### src/rtl/note_player_pkg.sv
// note_player_pkg: shared widths, note/state codes and the small arithmetic
// helpers used by the buzzer note player.
//   - OCTAVE/NOTE/LENGTH_BITS : widths of the sampled request fields
//   - HALF_BITS               : half-period counter width (covers low C 382220)
//   - ST_*                    : sequencer state encodings
//   - units_of()              : length code -> duration units (64 >> length)
//   - octave_half()           : mid-octave half period -> octave/scale adjusted
package note_player_pkg;

  localparam int OCTAVE_BITS = 2;
  localparam int NOTE_BITS   = 3;
  localparam int LENGTH_BITS = 3;
  localparam int HALF_BITS   = 20;
  localparam int MAX_UNITS   = 64;
  localparam int UNIT_BITS   = 7;

  localparam logic [NOTE_BITS-1:0] NOTE_REST = 3'd7;

  localparam logic [1:0] ST_IDLE = 2'd0;
  localparam logic [1:0] ST_PLAY = 2'd1;
  localparam logic [1:0] ST_GAP  = 2'd2;

  // Length code 7 is clamped to 6 so the shortest note is one unit.
  function automatic logic [UNIT_BITS-1:0] units_of(input logic [LENGTH_BITS-1:0] length);
    logic [LENGTH_BITS-1:0] len_s;
    len_s = (length == 3'd7) ? 3'd6 : length;
    return 7'd64 >> len_s;
  endfunction

  // Low octave doubles, high halves (octave 3 behaves as high), then the
  // simulation scale shift; the result never drops below one cycle.
  function automatic logic [HALF_BITS-1:0] octave_half(input logic [HALF_BITS-1:0] mid,
                                                       input logic [OCTAVE_BITS-1:0] octave,
                                                       input int unsigned shift);
    logic [HALF_BITS:0] wide_s;
    case (octave)
      2'd0:    wide_s = {mid, 1'b0};
      2'd1:    wide_s = {1'b0, mid};
      default: wide_s = {2'b00, mid[HALF_BITS-1:1]};
    endcase
    wide_s = wide_s >> shift;
    if (wide_s == '0) begin
      wide_s = 21'd1;
    end
    return wide_s[HALF_BITS-1:0];
  endfunction

endpackage

### src/rtl/note_player_if.sv
// note_player_if: request/status bundle between the key-hit stage (master)
// and the note player (slave).
//   start/stop              : one-cycle play request / abort
//   octave/note/length      : note description sampled with start
//   buzzer/busy/done        : square wave, activity flag, completion pulse
interface note_player_if;
  import note_player_pkg::*;

  logic                   start;
  logic                   stop;
  logic [OCTAVE_BITS-1:0] octave;
  logic [NOTE_BITS-1:0]   note;
  logic [LENGTH_BITS-1:0] length;
  logic                   buzzer;
  logic                   busy;
  logic                   done;

  modport master (output start, stop, octave, note, length,
                  input  buzzer, busy, done);

  modport slave  (input  start, stop, octave, note, length,
                  output buzzer, busy, done);

endinterface

### src/rtl/note_player_tone_rom.sv
// note_player_tone_rom: combinational lookup of the mid-octave half period
// (in 100 MHz cycles) for notes C..B; the rest code returns 0.
//   note : note code 0..7
//   half : mid-octave half period
module note_player_tone_rom
  import note_player_pkg::*;
(
  input  logic [NOTE_BITS-1:0] note,
  output logic [HALF_BITS-1:0] half
);

  // Pitch table
  always_comb begin
    case (note)
      3'd0:    half = 20'd191110;
      3'd1:    half = 20'd170265;
      3'd2:    half = 20'd151685;
      3'd3:    half = 20'd143172;
      3'd4:    half = 20'd127551;
      3'd5:    half = 20'd113636;
      3'd6:    half = 20'd101239;
      default: half = 20'd0;
    endcase
  end

endmodule

### src/rtl/note_player.sv
// note_player: plays one sampled note on the buzzer as a square wave for
// (64 >> length) * UNIT_CYCLES cycles, then stays silent for GAP_CYCLES,
// then pulses done. stop aborts at the next edge without a done pulse.
//   clk, rst_n : clock, asynchronous active-low reset
//   bus        : note_player_if.slave (start/stop/octave/note/length in,
//                buzzer/busy/done out, all outputs registered)
module note_player
  import note_player_pkg::*;
#(
  parameter int unsigned UNIT_CYCLES = 1_562_500,
  parameter int unsigned GAP_CYCLES  = 5_000_000,
  parameter int unsigned HALF_SHIFT  = 0
) (
  input logic          clk,
  input logic          rst_n,
  note_player_if.slave bus
);

  localparam int PRE_BITS = (UNIT_CYCLES > 1) ? $clog2(UNIT_CYCLES) : 1;
  localparam int GAP_BITS = (GAP_CYCLES > 1) ? $clog2(GAP_CYCLES) : 1;
  localparam logic [PRE_BITS-1:0] PRE_LAST = PRE_BITS'(UNIT_CYCLES - 1);
  localparam logic [GAP_BITS-1:0] GAP_LAST = GAP_BITS'((GAP_CYCLES > 0) ? GAP_CYCLES - 1 : 0);
  localparam bit HAS_GAP = (GAP_CYCLES != 0);

  logic [1:0]           state_r;
  logic                 buzzer_r;
  logic                 busy_r;
  logic                 done_r;
  logic                 rest_r;
  logic [PRE_BITS-1:0]  pre_r;
  logic [UNIT_BITS-1:0] units_r;
  logic [GAP_BITS-1:0]  gap_r;
  logic [HALF_BITS-1:0] half_r;
  logic [HALF_BITS-1:0] half_cnt_r;

  logic [HALF_BITS-1:0] rom_half_s;
  logic [HALF_BITS-1:0] start_half_s;
  logic                 play_end_s;
  logic                 gap_end_s;
  logic                 tone_edge_s;

  note_player_tone_rom u_rom (
    .note (bus.note),
    .half (rom_half_s)
  );

  // Expiry and toggle conditions for the current cycle
  always_comb begin
    start_half_s = octave_half(rom_half_s, bus.octave, HALF_SHIFT);
    // Last cycle of the last unit: the prescaler wraps with one unit left.
    play_end_s   = (pre_r == PRE_LAST) && (units_r == 7'd1);
    gap_end_s    = (gap_r == GAP_LAST);
    tone_edge_s  = ((half_cnt_r + HALF_BITS'(1)) == half_r);
  end

  // Sequencer: latches the note on start, times PLAY and GAP, drives outputs
  always_ff @(posedge clk or negedge rst_n) begin
    if (!rst_n) begin
      state_r    <= ST_IDLE;
      buzzer_r   <= 1'b0;
      busy_r     <= 1'b0;
      done_r     <= 1'b0;
      rest_r     <= 1'b0;
      pre_r      <= '0;
      units_r    <= '0;
      gap_r      <= '0;
      half_r     <= '0;
      half_cnt_r <= '0;
    end else begin
      done_r <= 1'b0;
      case (state_r)
        ST_IDLE: begin
          buzzer_r <= 1'b0;
          // stop outranks start even while idle
          if (bus.start && !bus.stop) begin
            state_r    <= ST_PLAY;
            busy_r     <= 1'b1;
            pre_r      <= '0;
            units_r    <= units_of(bus.length);
            half_r     <= start_half_s;
            half_cnt_r <= '0;
            rest_r     <= (bus.note == NOTE_REST);
          end
        end
        ST_PLAY: begin
          if (bus.stop) begin
            state_r    <= ST_IDLE;
            buzzer_r   <= 1'b0;
            busy_r     <= 1'b0;
            pre_r      <= '0;
            units_r    <= '0;
            half_cnt_r <= '0;
          end else if (play_end_s) begin
            buzzer_r   <= 1'b0;
            pre_r      <= '0;
            units_r    <= '0;
            half_cnt_r <= '0;
            if (HAS_GAP) begin
              state_r <= ST_GAP;
              gap_r   <= '0;
            end else begin
              state_r <= ST_IDLE;
              busy_r  <= 1'b0;
              done_r  <= 1'b1;
            end
          end else begin
            if (pre_r == PRE_LAST) begin
              pre_r   <= '0;
              units_r <= units_r - 7'd1;
            end else begin
              pre_r <= pre_r + PRE_BITS'(1);
            end
            // Rests run the same counter but never let the buzzer rise.
            if (tone_edge_s) begin
              half_cnt_r <= '0;
              buzzer_r   <= ~buzzer_r & ~rest_r;
            end else begin
              half_cnt_r <= half_cnt_r + HALF_BITS'(1);
            end
          end
        end
        ST_GAP: begin
          buzzer_r <= 1'b0;
          if (bus.stop) begin
            state_r <= ST_IDLE;
            busy_r  <= 1'b0;
            gap_r   <= '0;
          end else if (gap_end_s) begin
            state_r <= ST_IDLE;
            busy_r  <= 1'b0;
            done_r  <= 1'b1;
            gap_r   <= '0;
          end else begin
            gap_r <= gap_r + GAP_BITS'(1);
          end
        end
        default: begin
          state_r  <= ST_IDLE;
          buzzer_r <= 1'b0;
          busy_r   <= 1'b0;
          gap_r    <= '0;
        end
      endcase
    end
  end

  assign bus.buzzer = buzzer_r;
  assign bus.busy   = busy_r;
  assign bus.done   = done_r;

endmodule

### src/flat_wrapper.sv
// flat-port wrapper written by rule: the top's interface ports become plain ports
module note_player_flat import note_player_pkg::*;
#(
  parameter int unsigned UNIT_CYCLES = 1_562_500,
  parameter int unsigned GAP_CYCLES  = 5_000_000,
  parameter int unsigned HALF_SHIFT  = 0
)
  (clk, rst_n, bus_start, bus_stop, bus_octave, bus_note, bus_length, bus_buzzer, bus_busy, bus_done);
  note_player_if bus_i ();
  input logic clk;
  input logic rst_n;
  input wire logic [$bits(bus_i.start)-1:0] bus_start;
  input wire logic [$bits(bus_i.stop)-1:0] bus_stop;
  input wire logic [$bits(bus_i.octave)-1:0] bus_octave;
  input wire logic [$bits(bus_i.note)-1:0] bus_note;
  input wire logic [$bits(bus_i.length)-1:0] bus_length;
  output wire logic [$bits(bus_i.buzzer)-1:0] bus_buzzer;
  output wire logic [$bits(bus_i.busy)-1:0] bus_busy;
  output wire logic [$bits(bus_i.done)-1:0] bus_done;
  assign bus_i.start = bus_start;
  assign bus_i.stop = bus_stop;
  assign bus_i.octave = bus_octave;
  assign bus_i.note = bus_note;
  assign bus_i.length = bus_length;
  assign bus_buzzer = bus_i.buzzer;
  assign bus_busy = bus_i.busy;
  assign bus_done = bus_i.done;
  note_player #(.UNIT_CYCLES(UNIT_CYCLES), .GAP_CYCLES(GAP_CYCLES), .HALF_SHIFT(HALF_SHIFT)) u_core (.clk(clk), .rst_n(rst_n), .bus(bus_i));
endmodule
### config.mk
export PLATFORM = asap7
export DESIGN_NAME = note_player_flat
export DESIGN_NICKNAME = d
export VERILOG_FILES = /design/src/rtl/note_player_pkg.sv /design/src/rtl/note_player_if.sv /design/src/rtl/note_player_tone_rom.sv /design/src/rtl/note_player.sv /design/src/flat_wrapper.sv
export SDC_FILE = /design/constraint.sdc
export NUM_CORES = 1
export LEC_CHECK = 0
export BUFFER_PORTS_ARGS = -buffer_cell BUFx2_ASAP7_75t_R
export CAP_MARGIN = 20
export CORE_MARGIN = 3
export CORE_UTILIZATION = 58
export CORNER = TC
export CTS_BUF_LIST = BUFx2_ASAP7_75t_R BUFx4_ASAP7_75t_R BUFx8_ASAP7_75t_R
export CTS_CLUSTER_DIAMETER = 25
export DETAILED_ROUTE_END_ITERATION = 12
export PLACE_DENSITY = 0.77
export SLEW_MARGIN = 20
export SYNTH_ARGS = -nofsm -noshare
export SYNTH_HDL_FRONTEND = slang
export SYNTH_SLANG_ARGS = --single-unit
### constraint.sdc
# times in ps, capacitances in fF
create_clock -name clk -period 1263 [get_ports clk]
set_clock_uncertainty 20 [all_clocks]
set_input_delay 126.3 -clock clk [delete_from_list [all_inputs] [get_ports clk]]
set_output_delay 126.3 -clock clk [all_outputs]
set_load 10 [all_outputs]
==> flow_summary.json, run 1 <==
{
  "status": "finished, final reports clean",
  "post-route-period-util": 0.488,
  "gp_congestion": 0.570,
  "drive_gt1_frac": 0.240,
  "peakVddDrop_mv": 0.661,
  "overflow": 0,
  "dp_cells": 827,
  "min_path_cells": 1,
  "hold_path_class": "reg -> reg",
  "syn_area_per_cell_um2": 0.137,
  "instances_no_fill": 843,
  "grt_use_m3": 0.120,
  "setup-violations-final": 0,
  "grt_pass1_vias": 5738,
  "yosys.area.top_type_share": 0.401,
  "ctsHoldBuffers": 0,
  "syn_to_final_growth_pct": 8.32,
  "clkSinkCount": 96,
  "max_freq_ghz": 1.62,
  "coreArea_um2": 152,
  "port-buffer-count": 14,
  "grt_usage": 0.0573,
  "min_from": "u_core.half_r[15]",
  "startpoint_type": "flip-flop",
  "reg2regPathDepth": 8,
  "ys_top_cells_by_count": "96 x DFFASRHQNx1, 61 x INVx1, 54 x AO21x1",
  "drcViolationCount": 0,
  "cts_max_level": 3,
  "reg2reg_slack_ps": 647,
  "min_period_ps": 616,
  "grt_pass1_wl_um": 2710,
  "final_hold_viol_count": 0,
  "fin_util": 0.648,
  "ioPinCount": 15,
  "start_util": 0.599,
  "p_leak_nw": 67.2,
  "gr-usage-m4": 0.0152,
  "ant_nets": 0,
  "synth-seq-cells": 96,
  "viasPerCell": 7.61,
  "setup.worst_path.class": "reg -> reg",
  "die_x_um": 18.5,
  "fin_setup_tns_ps": 0,
  "ys_async_sr_fraction": 1.00,
  "hold_ws_ps": 39.7,
  "design.die.area_um2": 343,
  "whs_endpoint": "u_core.half_r[15]",
  "yosysMostFrequentCell": "DFFASRHQNx1",
  "die_h_um": 18.5,
  "fin_nets": 760,
  "path_clk_slew_ps": 30,
  "rsz0062_at_grt": "no",
  "drt_iter0_markers": 184,
  "via_count": 6415,
  "clk_latency_ps": 69,
  "cts_made_buffers": 9,
  "clockBufferDepth": 2,
  "place_ws_ps": 656,
  "crit_arrival_ps": 659,
  "synth_cells": 663,
  "antenna_cells": 0,
  "clock-root-buffer": "BUFx4",
  "worstMarginPinSlew_ps": 211,
  "syn_area_um2": 90.7,
  "cap_violations": 0,
  "grt-busiest-layer": "M2",
  "synth.area.top_cells": "DFFASRHQNx1 40%, AO21x1 5.2%, AND3x1 4.5%",
  "use_m2": 0.131,
  "critical_path.endpoint_type": "flip-flop",
  "p_per_area_mw_per_mm2": 1770,
  "path_max_fanout": 17,
  "detail_route.wl_per_cell_um": 1.95,
  "grt_max_degree": 65,
  "first_pass_iters": 4,
  "std_cell_rows": 45,
  "slew_headroom": 0.341,
  "synth_top_area_cell": "DFFASRHQNx1",
  "cts_tree": "done",
  "critPathRequiredTime_ps": 1306,
  "cts_resized": 0,
  "reg2reg_from": "u_core.half_cnt_r[1]",
  "layout_setup_ws_ps": 647,
  "ys.flop_type": "DFFASRHQNx1",
  "yosysUniqueCellTypes": 35,
  "cts_setup_buffers": 0,
  "slew_violations": 0,
  "dp_hpwl_um": 1160,
  "reg2reg_to": "u_core.half_cnt_r[7]",
  "drt-total-wl_um": 1650,
  "yosysSeqAreaShare": 0.401,
  "yosysWarnings": 1
}
## worst max-delay path by stage
| stage | start | end | slack (ps) | cells past startpoint |
|---|---|---|---|---|
| after floorplan | bus_start | u_core.pre_r[18] | 756 | 10 |
| final | u_core.half_cnt_r[1] | u_core.half_cnt_r[7] | 647 | 8 |
| after global routing | u_core.half_cnt_r[0] | u_core.half_cnt_r[4] | 635 | 8 |
| after detailed placement | u_core.half_cnt_r[1] | u_core.half_cnt_r[7] | 656 | 8 |
| after global placement | u_core.half_cnt_r[0] | u_core.half_cnt_r[5] | 667 | 8 |
| after CTS | u_core.half_cnt_r[1] | u_core.half_cnt_r[7] | 653 | 8 |
## registers in the layout, indices dropped and copies added (netlist names)
signal             flops
u_core.bus.busy        1
u_core.bus.buzzer      1
u_core.bus.done        1
u_core.gap_r          23
u_core.half_cnt_r     20
u_core.half_r         19
u_core.pre_r          21
u_core.rest_r          1
u_core.state_r         2
u_core.units_r         7
## report_power, final
part           switching (mW)  total, mW  internal, mW
combinational          0.0253     0.0486        0.0232
clock                  0.0348     0.0514        0.0166
sequential            0.00821     0.0740        0.0658
## per-stage QoR
step | cell area (µm²) | total power, mW
CTS | 98.3 | 0.174
global placement | 95.8 | 0.123
finish | 98.3 | 0.174
global route | 98.3 | 0.180
detailed placement | 95.8 | 0.124
floorplan | 94.9 | 0.117
## cells by family after synthesis
logic type | Yosys count | share of synthesized area
buffers and inverters | 97 | 0.0601
AO/OA/AOI/OAI | 167 | 0.201
AND/OR/NAND/NOR | 261 | 0.265
other | 1 | 0.000482
flip-flops | 96 | 0.401
XOR/XNOR | 40 | 0.0710
adder cells (fa/ha/maj) | 1 | 0.00145
## worst max-delay path, stage by stage (launching register included)
cell and delay, ps:
DFFASRHQNx1 83, OR4x1 80, OR4x1 84, OR5x1 84, OR3x1 49, XNOR2x1 26
OR5x1 92, OA211x2 66, AO21x1 24
## final cells by class
| type | instances | area [µm²] |
|---|---|---|
| fill | 781 | 53.3 |
| multi-input combinational | 469 | 48.8 |
| sequential | 96 | 36.4 |
| tie | 96 | 4.20 |
| inverter | 61 | 2.67 |
| tap | 90 | 2.62 |
| clock inverter | 7 | 1.52 |
| timing repair buffer | 15 | 1.12 |
| clock buffer | 9 | 0.919 |
## cell usage in the layout (no fill, tap or decap), types with 27 or more instances in the layout
master       count
AND2x2          44
DFFASRHQNx1     96
OA211x2         27
TIEHIx1         96
AND3x1          47
OR3x1           37
NOR2x1          30
AO21x1          54
OAI21x1         27
NAND2x1         32
INVx1           61
## metal layers
metal	up-vias	part of all wire	wire (µm)
M7	-	0	0
M6	0	0	0
M5	0	0.011	18
M4	20	0.081	133
M3	376	0.53	873
M2	3602	0.38	620
M1	2417	-	-
Note: power is estimated with default switching activity, not from simulation.
==> inputs of run 2 (changes only) <==
PLACE_DENSITY = 0.8   (was 0.77)
clock period = 550 ps   (was 1263 ps; I/O delays follow)
==> run 2 against run 1 <==
  * Via count increased by 1.2%
  * Clock power increased by 140%
  * Sequential share of layout area increased by 0.094 points
  * Highest routed layer unchanged
==> flow_summary.json, run 2 (synthesized netlist as in run 1, its figures left out) <==
{
  "peakVddDrop_mv": 1.27,
  "detail_route.wl_per_cell_um": 1.96,
  "clock-root-buffer": "BUFx4",
  "cts_max_level": 3,
  "min_period_ps": 520,
  "instances_no_fill": 847,
  "grt_pass1_vias": 5847,
  "std_cell_rows": 45,
  "dp_cells": 831,
  "grt_usage": 0.0584,
  "grt-busiest-layer": "M2",
  "cts_tree": "done",
  "fin_setup_tns_ps": 0,
  "drive_gt1_frac": 0.246,
  "hold_path_class": "in -> async",
  "startpoint_type": "flip-flop",
  "crit_arrival_ps": 561,
  "largest_reg_flops": 23,
  "path_max_fanout": 17,
  "antenna_cells": 0,
  "rsz0062_at_grt": "no",
  "drt-total-wl_um": 1660,
  "path_clk_slew_ps": 30,
  "gp_congestion": 0.575,
  "ant_nets": 0,
  "syn_to_final_growth_pct": 8.05,
  "max_flop_register": "u_core.gap_r",
  "reg2regPathDepth": 9,
  "die_h_um": 18.5,
  "design.die.area_um2": 343,
  "drt_iter0_markers": 250,
  "setup-violations-final": 0,
  "clkSinkCount": 96,
  "coreArea_um2": 152,
  "drcViolationCount": 0,
  "via_count": 6489,
  "use_m2": 0.135,
  "overflow": 0,
  "post-route-period-util": 0.945,
  "critical_path.endpoint_type": "flip-flop",
  "final_hold_viol_count": 0,
  "max_freq_ghz": 1.92,
  "die_x_um": 18.5,
  "setup.worst_path.class": "reg -> reg",
  "slew_headroom": 0.338,
  "final_cell_mix": "96 x DFFASRHQNx1, 96 x TIEHIx1, 61 x INVx1",
  "clockBufferDepth": 2,
  "viasPerCell": 7.66,
  "first_pass_iters": 4,
  "cts_setup_buffers": 0,
  "grt_use_m3": 0.119,
  "clk_latency_ps": 67,
  "grt_pass1_wl_um": 2750,
  "largest_registers": "u_core.gap_r: 23 flops, u_core.pre_r: 21 flops, u_core.half_cnt_r: 20 flops",
  "start_util": 0.599,
  "dp_hpwl_um": 1200,
  "port-buffer-count": 14,
  "status": "finished, final reports clean",
  "cts_made_buffers": 9,
  "fin_nets": 765,
  "reg2reg_from": "u_core.half_cnt_r[4]",
  "p_leak_nw": 68.3,
  "reg2reg_to": "u_core.half_cnt_r[11]",
  "critPathRequiredTime_ps": 591,
  "grt_max_degree": 57,
  "gr-usage-m4": 0.0138,
  "worstMarginPinSlew_ps": 212,
  "p_per_area_mw_per_mm2": 4110,
  "slew_violations": 0,
  "cap_violations": 0,
  "reg2reg_slack_ps": 30,
  "ioPinCount": 15
}
[run 2: layout make-up]
cell class,count,area (µm²)
multi-input cells,469,48.9
fillers,787,53.5
repair buffers,20,1.55
flip-flops and latches,96,36.4
inverters,61,2.67
well taps,90,2.62
clock inverters,3,0.306
clock buffers,12,1.44
tie cells,96,4.20
[run 2: timing repair]
item,4_1_cts,5_1_grt
endpoints found under the setup margin,0,5
endpoints found under the hold margin,55,0
gates resized for setup,0,1
hold buffers,1,0
[run 2: metal layers]
metal  wire, µm  part of all wire  vias up
M1            -                 -     2426
M2          625              0.38     3598
M3          839              0.51      439
M4          167              0.10       26
M5           28             0.017        0
M6            0                 0        0
M7            0                 0        -
[run 2: stage by stage]
step                total power, mW  setup slack [ps]  hold WS [ps]  area [µm²]  utilization
global route                  0.416              19.8          2.92        98.0        0.647
global placement              0.283              25.4          39.1        96.2        0.635
floorplan                     0.270              60.6          13.8        94.9            -
finish                        0.403              30.4          5.00        98.0        0.647
CTS                           0.404              14.3          3.21        98.0        0.647
detailed placement            0.285              20.3          39.3        96.2        0.635
[run 2: worst max-delay path by stage]
stage / to / slack [ps] / startpoint / cells past startpoint
2_1_floorplan: u_core.half_cnt_r[4] / 61 / u_core.half_cnt_r[5] / 10
3_3_place_gp: u_core.half_cnt_r[5] / 25 / u_core.half_cnt_r[4] / 9
3_5_place_dp: u_core.half_cnt_r[4] / 20 / u_core.half_cnt_r[4] / 9
5_1_grt: u_core.half_cnt_r[11] / 20 / u_core.half_cnt_r[4] / 9
4_1_cts: u_core.half_cnt_r[11] / 14 / u_core.half_cnt_r[4] / 9
6_report: u_core.half_cnt_r[11] / 30 / u_core.half_cnt_r[4] / 9
[run 2: where the power goes]
| group | total [mW] | internal [mW] | switching, mW | leakage, nW |
|---|---|---|---|---|
| registers | 0.170 | 0.151 | 0.0190 | 14.5 |
| clock network | 0.121 | 0.0513 | 0.0699 | 2.17 |
| logic | 0.112 | 0.0535 | 0.0581 | 51.7 |
| total | 0.403 | 0.256 | 0.147 | 68.3 |
[run 2: critical path: stages (launching register included)]
cell and delay [ps]:
DFFASRHQNx1 83, OR4x1 53, OR4x1 45, BUFx3 31, OR4x1 53, XNOR2x1 26
OR5x1 41, OR5x2 81, OA211x2 54, AO21x1 23
==> inputs of run 3 (changes only) <==
CORE_ASPECT_RATIO = 1.75   (was unset)
CORE_UTILIZATION = 57   (was 58)
CTS_BUF_LIST = unset   (was BUFx2_ASAP7_75t_R BUFx4_ASAP7_75t_R BUFx8_ASAP7_75t_R)
PLACE_DENSITY = 0.79   (was 0.8)
==> run 3 against run 2 <==
  * The flow now finishes with violations (hold timing)
  * Largest power group unchanged
  * Total power is 0.66% higher
  * Worst hold slack got worse by 8.4 ps
  * Critical path type unchanged
  * Count of clock-buffer cells in the layout grew 1
  * Via count down 0.49%
  * Worst setup slack got worse by 9.6 ps
==> flow_summary.json, run 3 (synthesized netlist as in run 1, its figures left out) <==
{
  "status": "finished with violations",
  "violations": "hold timing",
  "cp_num_buf_inv": 1,
  "cts_made_buffers": 9,
  "detail_route.wl_per_cell_um": 1.91,
  "m3_length_um": 984,
  "dp_hpwl_um": 1270,
  "die_x_um": 15.5,
  "placed_cell_area_um2": 97.1,
  "overflow": 0,
  "cp_common_cell": "OR4x1",
  "stdcell_area_um2": 98.9,
  "critPathSlowestCell": "DFFASRHQNx1",
  "wl_m2_um": 528,
  "grt_max_degree": 70,
  "ant_nets": 0,
  "hold_path_class": "in -> async",
  "clkSinkCount": 96,
  "peakVddDrop_mv": 1.80,
  "clk_latency_ps": 67,
  "design.die.area_um2": 353,
  "critPathRequiredTime_ps": 590,
  "drcViolationCount": 0,
  "largest_registers": "u_core.gap_r: 23 flops, u_core.pre_r: 21 flops, u_core.half_cnt_r: 20 flops",
  "first_pass_iters": 4,
  "hold_ws_ps": -3.39,
  "worstMarginPinSlew_ps": 227,
  "largest_reg_flops": 23,
  "fin_nets": 764,
  "min_period_ps": 529,
  "place_ws_ps": 12.4,
  "crit_arrival_ps": 569,
  "setup.worst_path.class": "reg -> reg",
  "slew_headroom": 0.290,
  "via_count": 6457,
  "critical_path.endpoint_type": "flip-flop",
  "syn_to_final_growth_pct": 9.05,
  "cap_violations": 0,
  "die_h_um": 22.7,
  "antenna_cells": 0,
  "slew_violations": 0,
  "fillCellCount": 790,
  "gp_congestion": 0.600,
  "max_flop_register": "u_core.gap_r",
  "p_per_area_mw_per_mm2": 4100,
  "clock-root-buffer": "BUFx4",
  "max_freq_ghz": 1.89,
  "grt_pass1_vias": 6033,
  "critical-path-max-stage-delay_ps": 84,
  "ioPinCount": 15,
  "final_hold_viol_count": 5,
  "path_max_fanout": 17,
  "std_cell_rows": 60,
  "drt-total-wl_um": 1680,
  "p_leak_nw": 68.4,
  "rsz0062_at_grt": "no",
  "drive_gt1_frac": 0.246,
  "wl_m4_um": 125,
  "grt_usage": 0.0564,
  "crit_chain": "OR4x1, OR4x1, BUFx3, OR4x1, XNOR2x1, OR5x1, OR5x2, OA211x2, AO21x1",
  "viasPerCell": 7.36,
  "grt_pass1_wl_um": 2770,
  "post-route-period-util": 0.962,
  "final_cell_mix": "96 x DFFASRHQNx1, 96 x TIEHIx1, 61 x INVx1",
  "cts_max_level": 3,
  "layout_setup_ws_ps": 20.8,
  "ctsHoldBuffers": 0,
  "startpoint_type": "flip-flop",
  "start_util": 0.589,
  "coreArea_um2": 154,
  "cts_tree": "done",
  "crit_family": "simple AND/OR/NAND/NOR gates",
  "setup-violations-final": 0,
  "clockBufferDepth": 2,
  "fin_setup_tns_ps": 0,
  "path_clk_slew_ps": 30,
  "drt_iter0_markers": 274,
  "port-buffer-count": 14
}
[run 3: worst reg2reg max path: stages (launching register included)]
cell and delay (ps):
DFFASRHQNx1 84, OR4x1 54, OR4x1 47, BUFx3 32, OR4x1 53, XNOR2x1 26, OR5x1 41, OR5x2 83
OA211x2 60, AO21x1 24
[run 3: final timing paths]
check	start	depth (start not counted)	slack [ps]	to
max in group asynchronous	rst_n	2	369	u_core.half_cnt_r[10]
worst max register to register	u_core.half_cnt_r[4]	9	21	u_core.half_cnt_r[7]
worst min register to register	u_core.half_r[15]	1	38	u_core.half_r[15]
worst max-delay path	u_core.half_cnt_r[4]	9	21	u_core.half_cnt_r[7]
worst min-delay path	rst_n	1	-3	u_core.units_r[6]
min in group clk	bus_stop	3	8	u_core.bus.done
[run 3: report_power, final]
part	internal [mW]	leakage [nW]	switching, mW
sequential	0.151	14.5	0.0186
clock	0.0566	2.34	0.0677
combinational	0.0534	51.6	0.0581
total	0.261	68.4	0.144
[run 3: area by class of cell]
class                   instances  area (µm²)  share of cell area
tie cells                      96        4.20              0.0424
well taps                     120        3.50              0.0354
flip-flops and latches         96        36.4               0.368
repair buffers                 19        1.47              0.0149
clock buffers                  13        1.60              0.0162
inverters                      61        2.67              0.0270
multi-input cells             469        48.9               0.494
clock inverters                 3       0.248             0.00251
[run 3: routing by layer]
| metal | vias up | share of wire | global-route usage |
|---|---|---|---|
| M1 | 2424 | - | - |
| M2 | 3602 | 0.31 | 0.109 |
| M3 | 397 | 0.59 | 0.135 |
| M4 | 34 | 0.075 | 0.00870 |
| M5 | 0 | 0.023 | 0.0162 |
| M6 | 0 | 0 | 0 |
| M7 | - | 0 | 0 |
[run 3: stage by stage]
stage                util  hold WS (ps)  power (mW)  std cells
finish              0.643         -3.39       0.406        877
global route        0.643          3.40       0.419        877
CTS                 0.643          2.31       0.406        877
detailed placement  0.630          38.9       0.285        861
global placement    0.630          39.4       0.282        861
floorplan               -          13.8       0.270        758
[run 3: what timing repair did]
action | in CTS | in global routing
resized for setup | 0 | 1
endpoints found under the setup margin | 0 | 10
setup buffers | 0 | 0
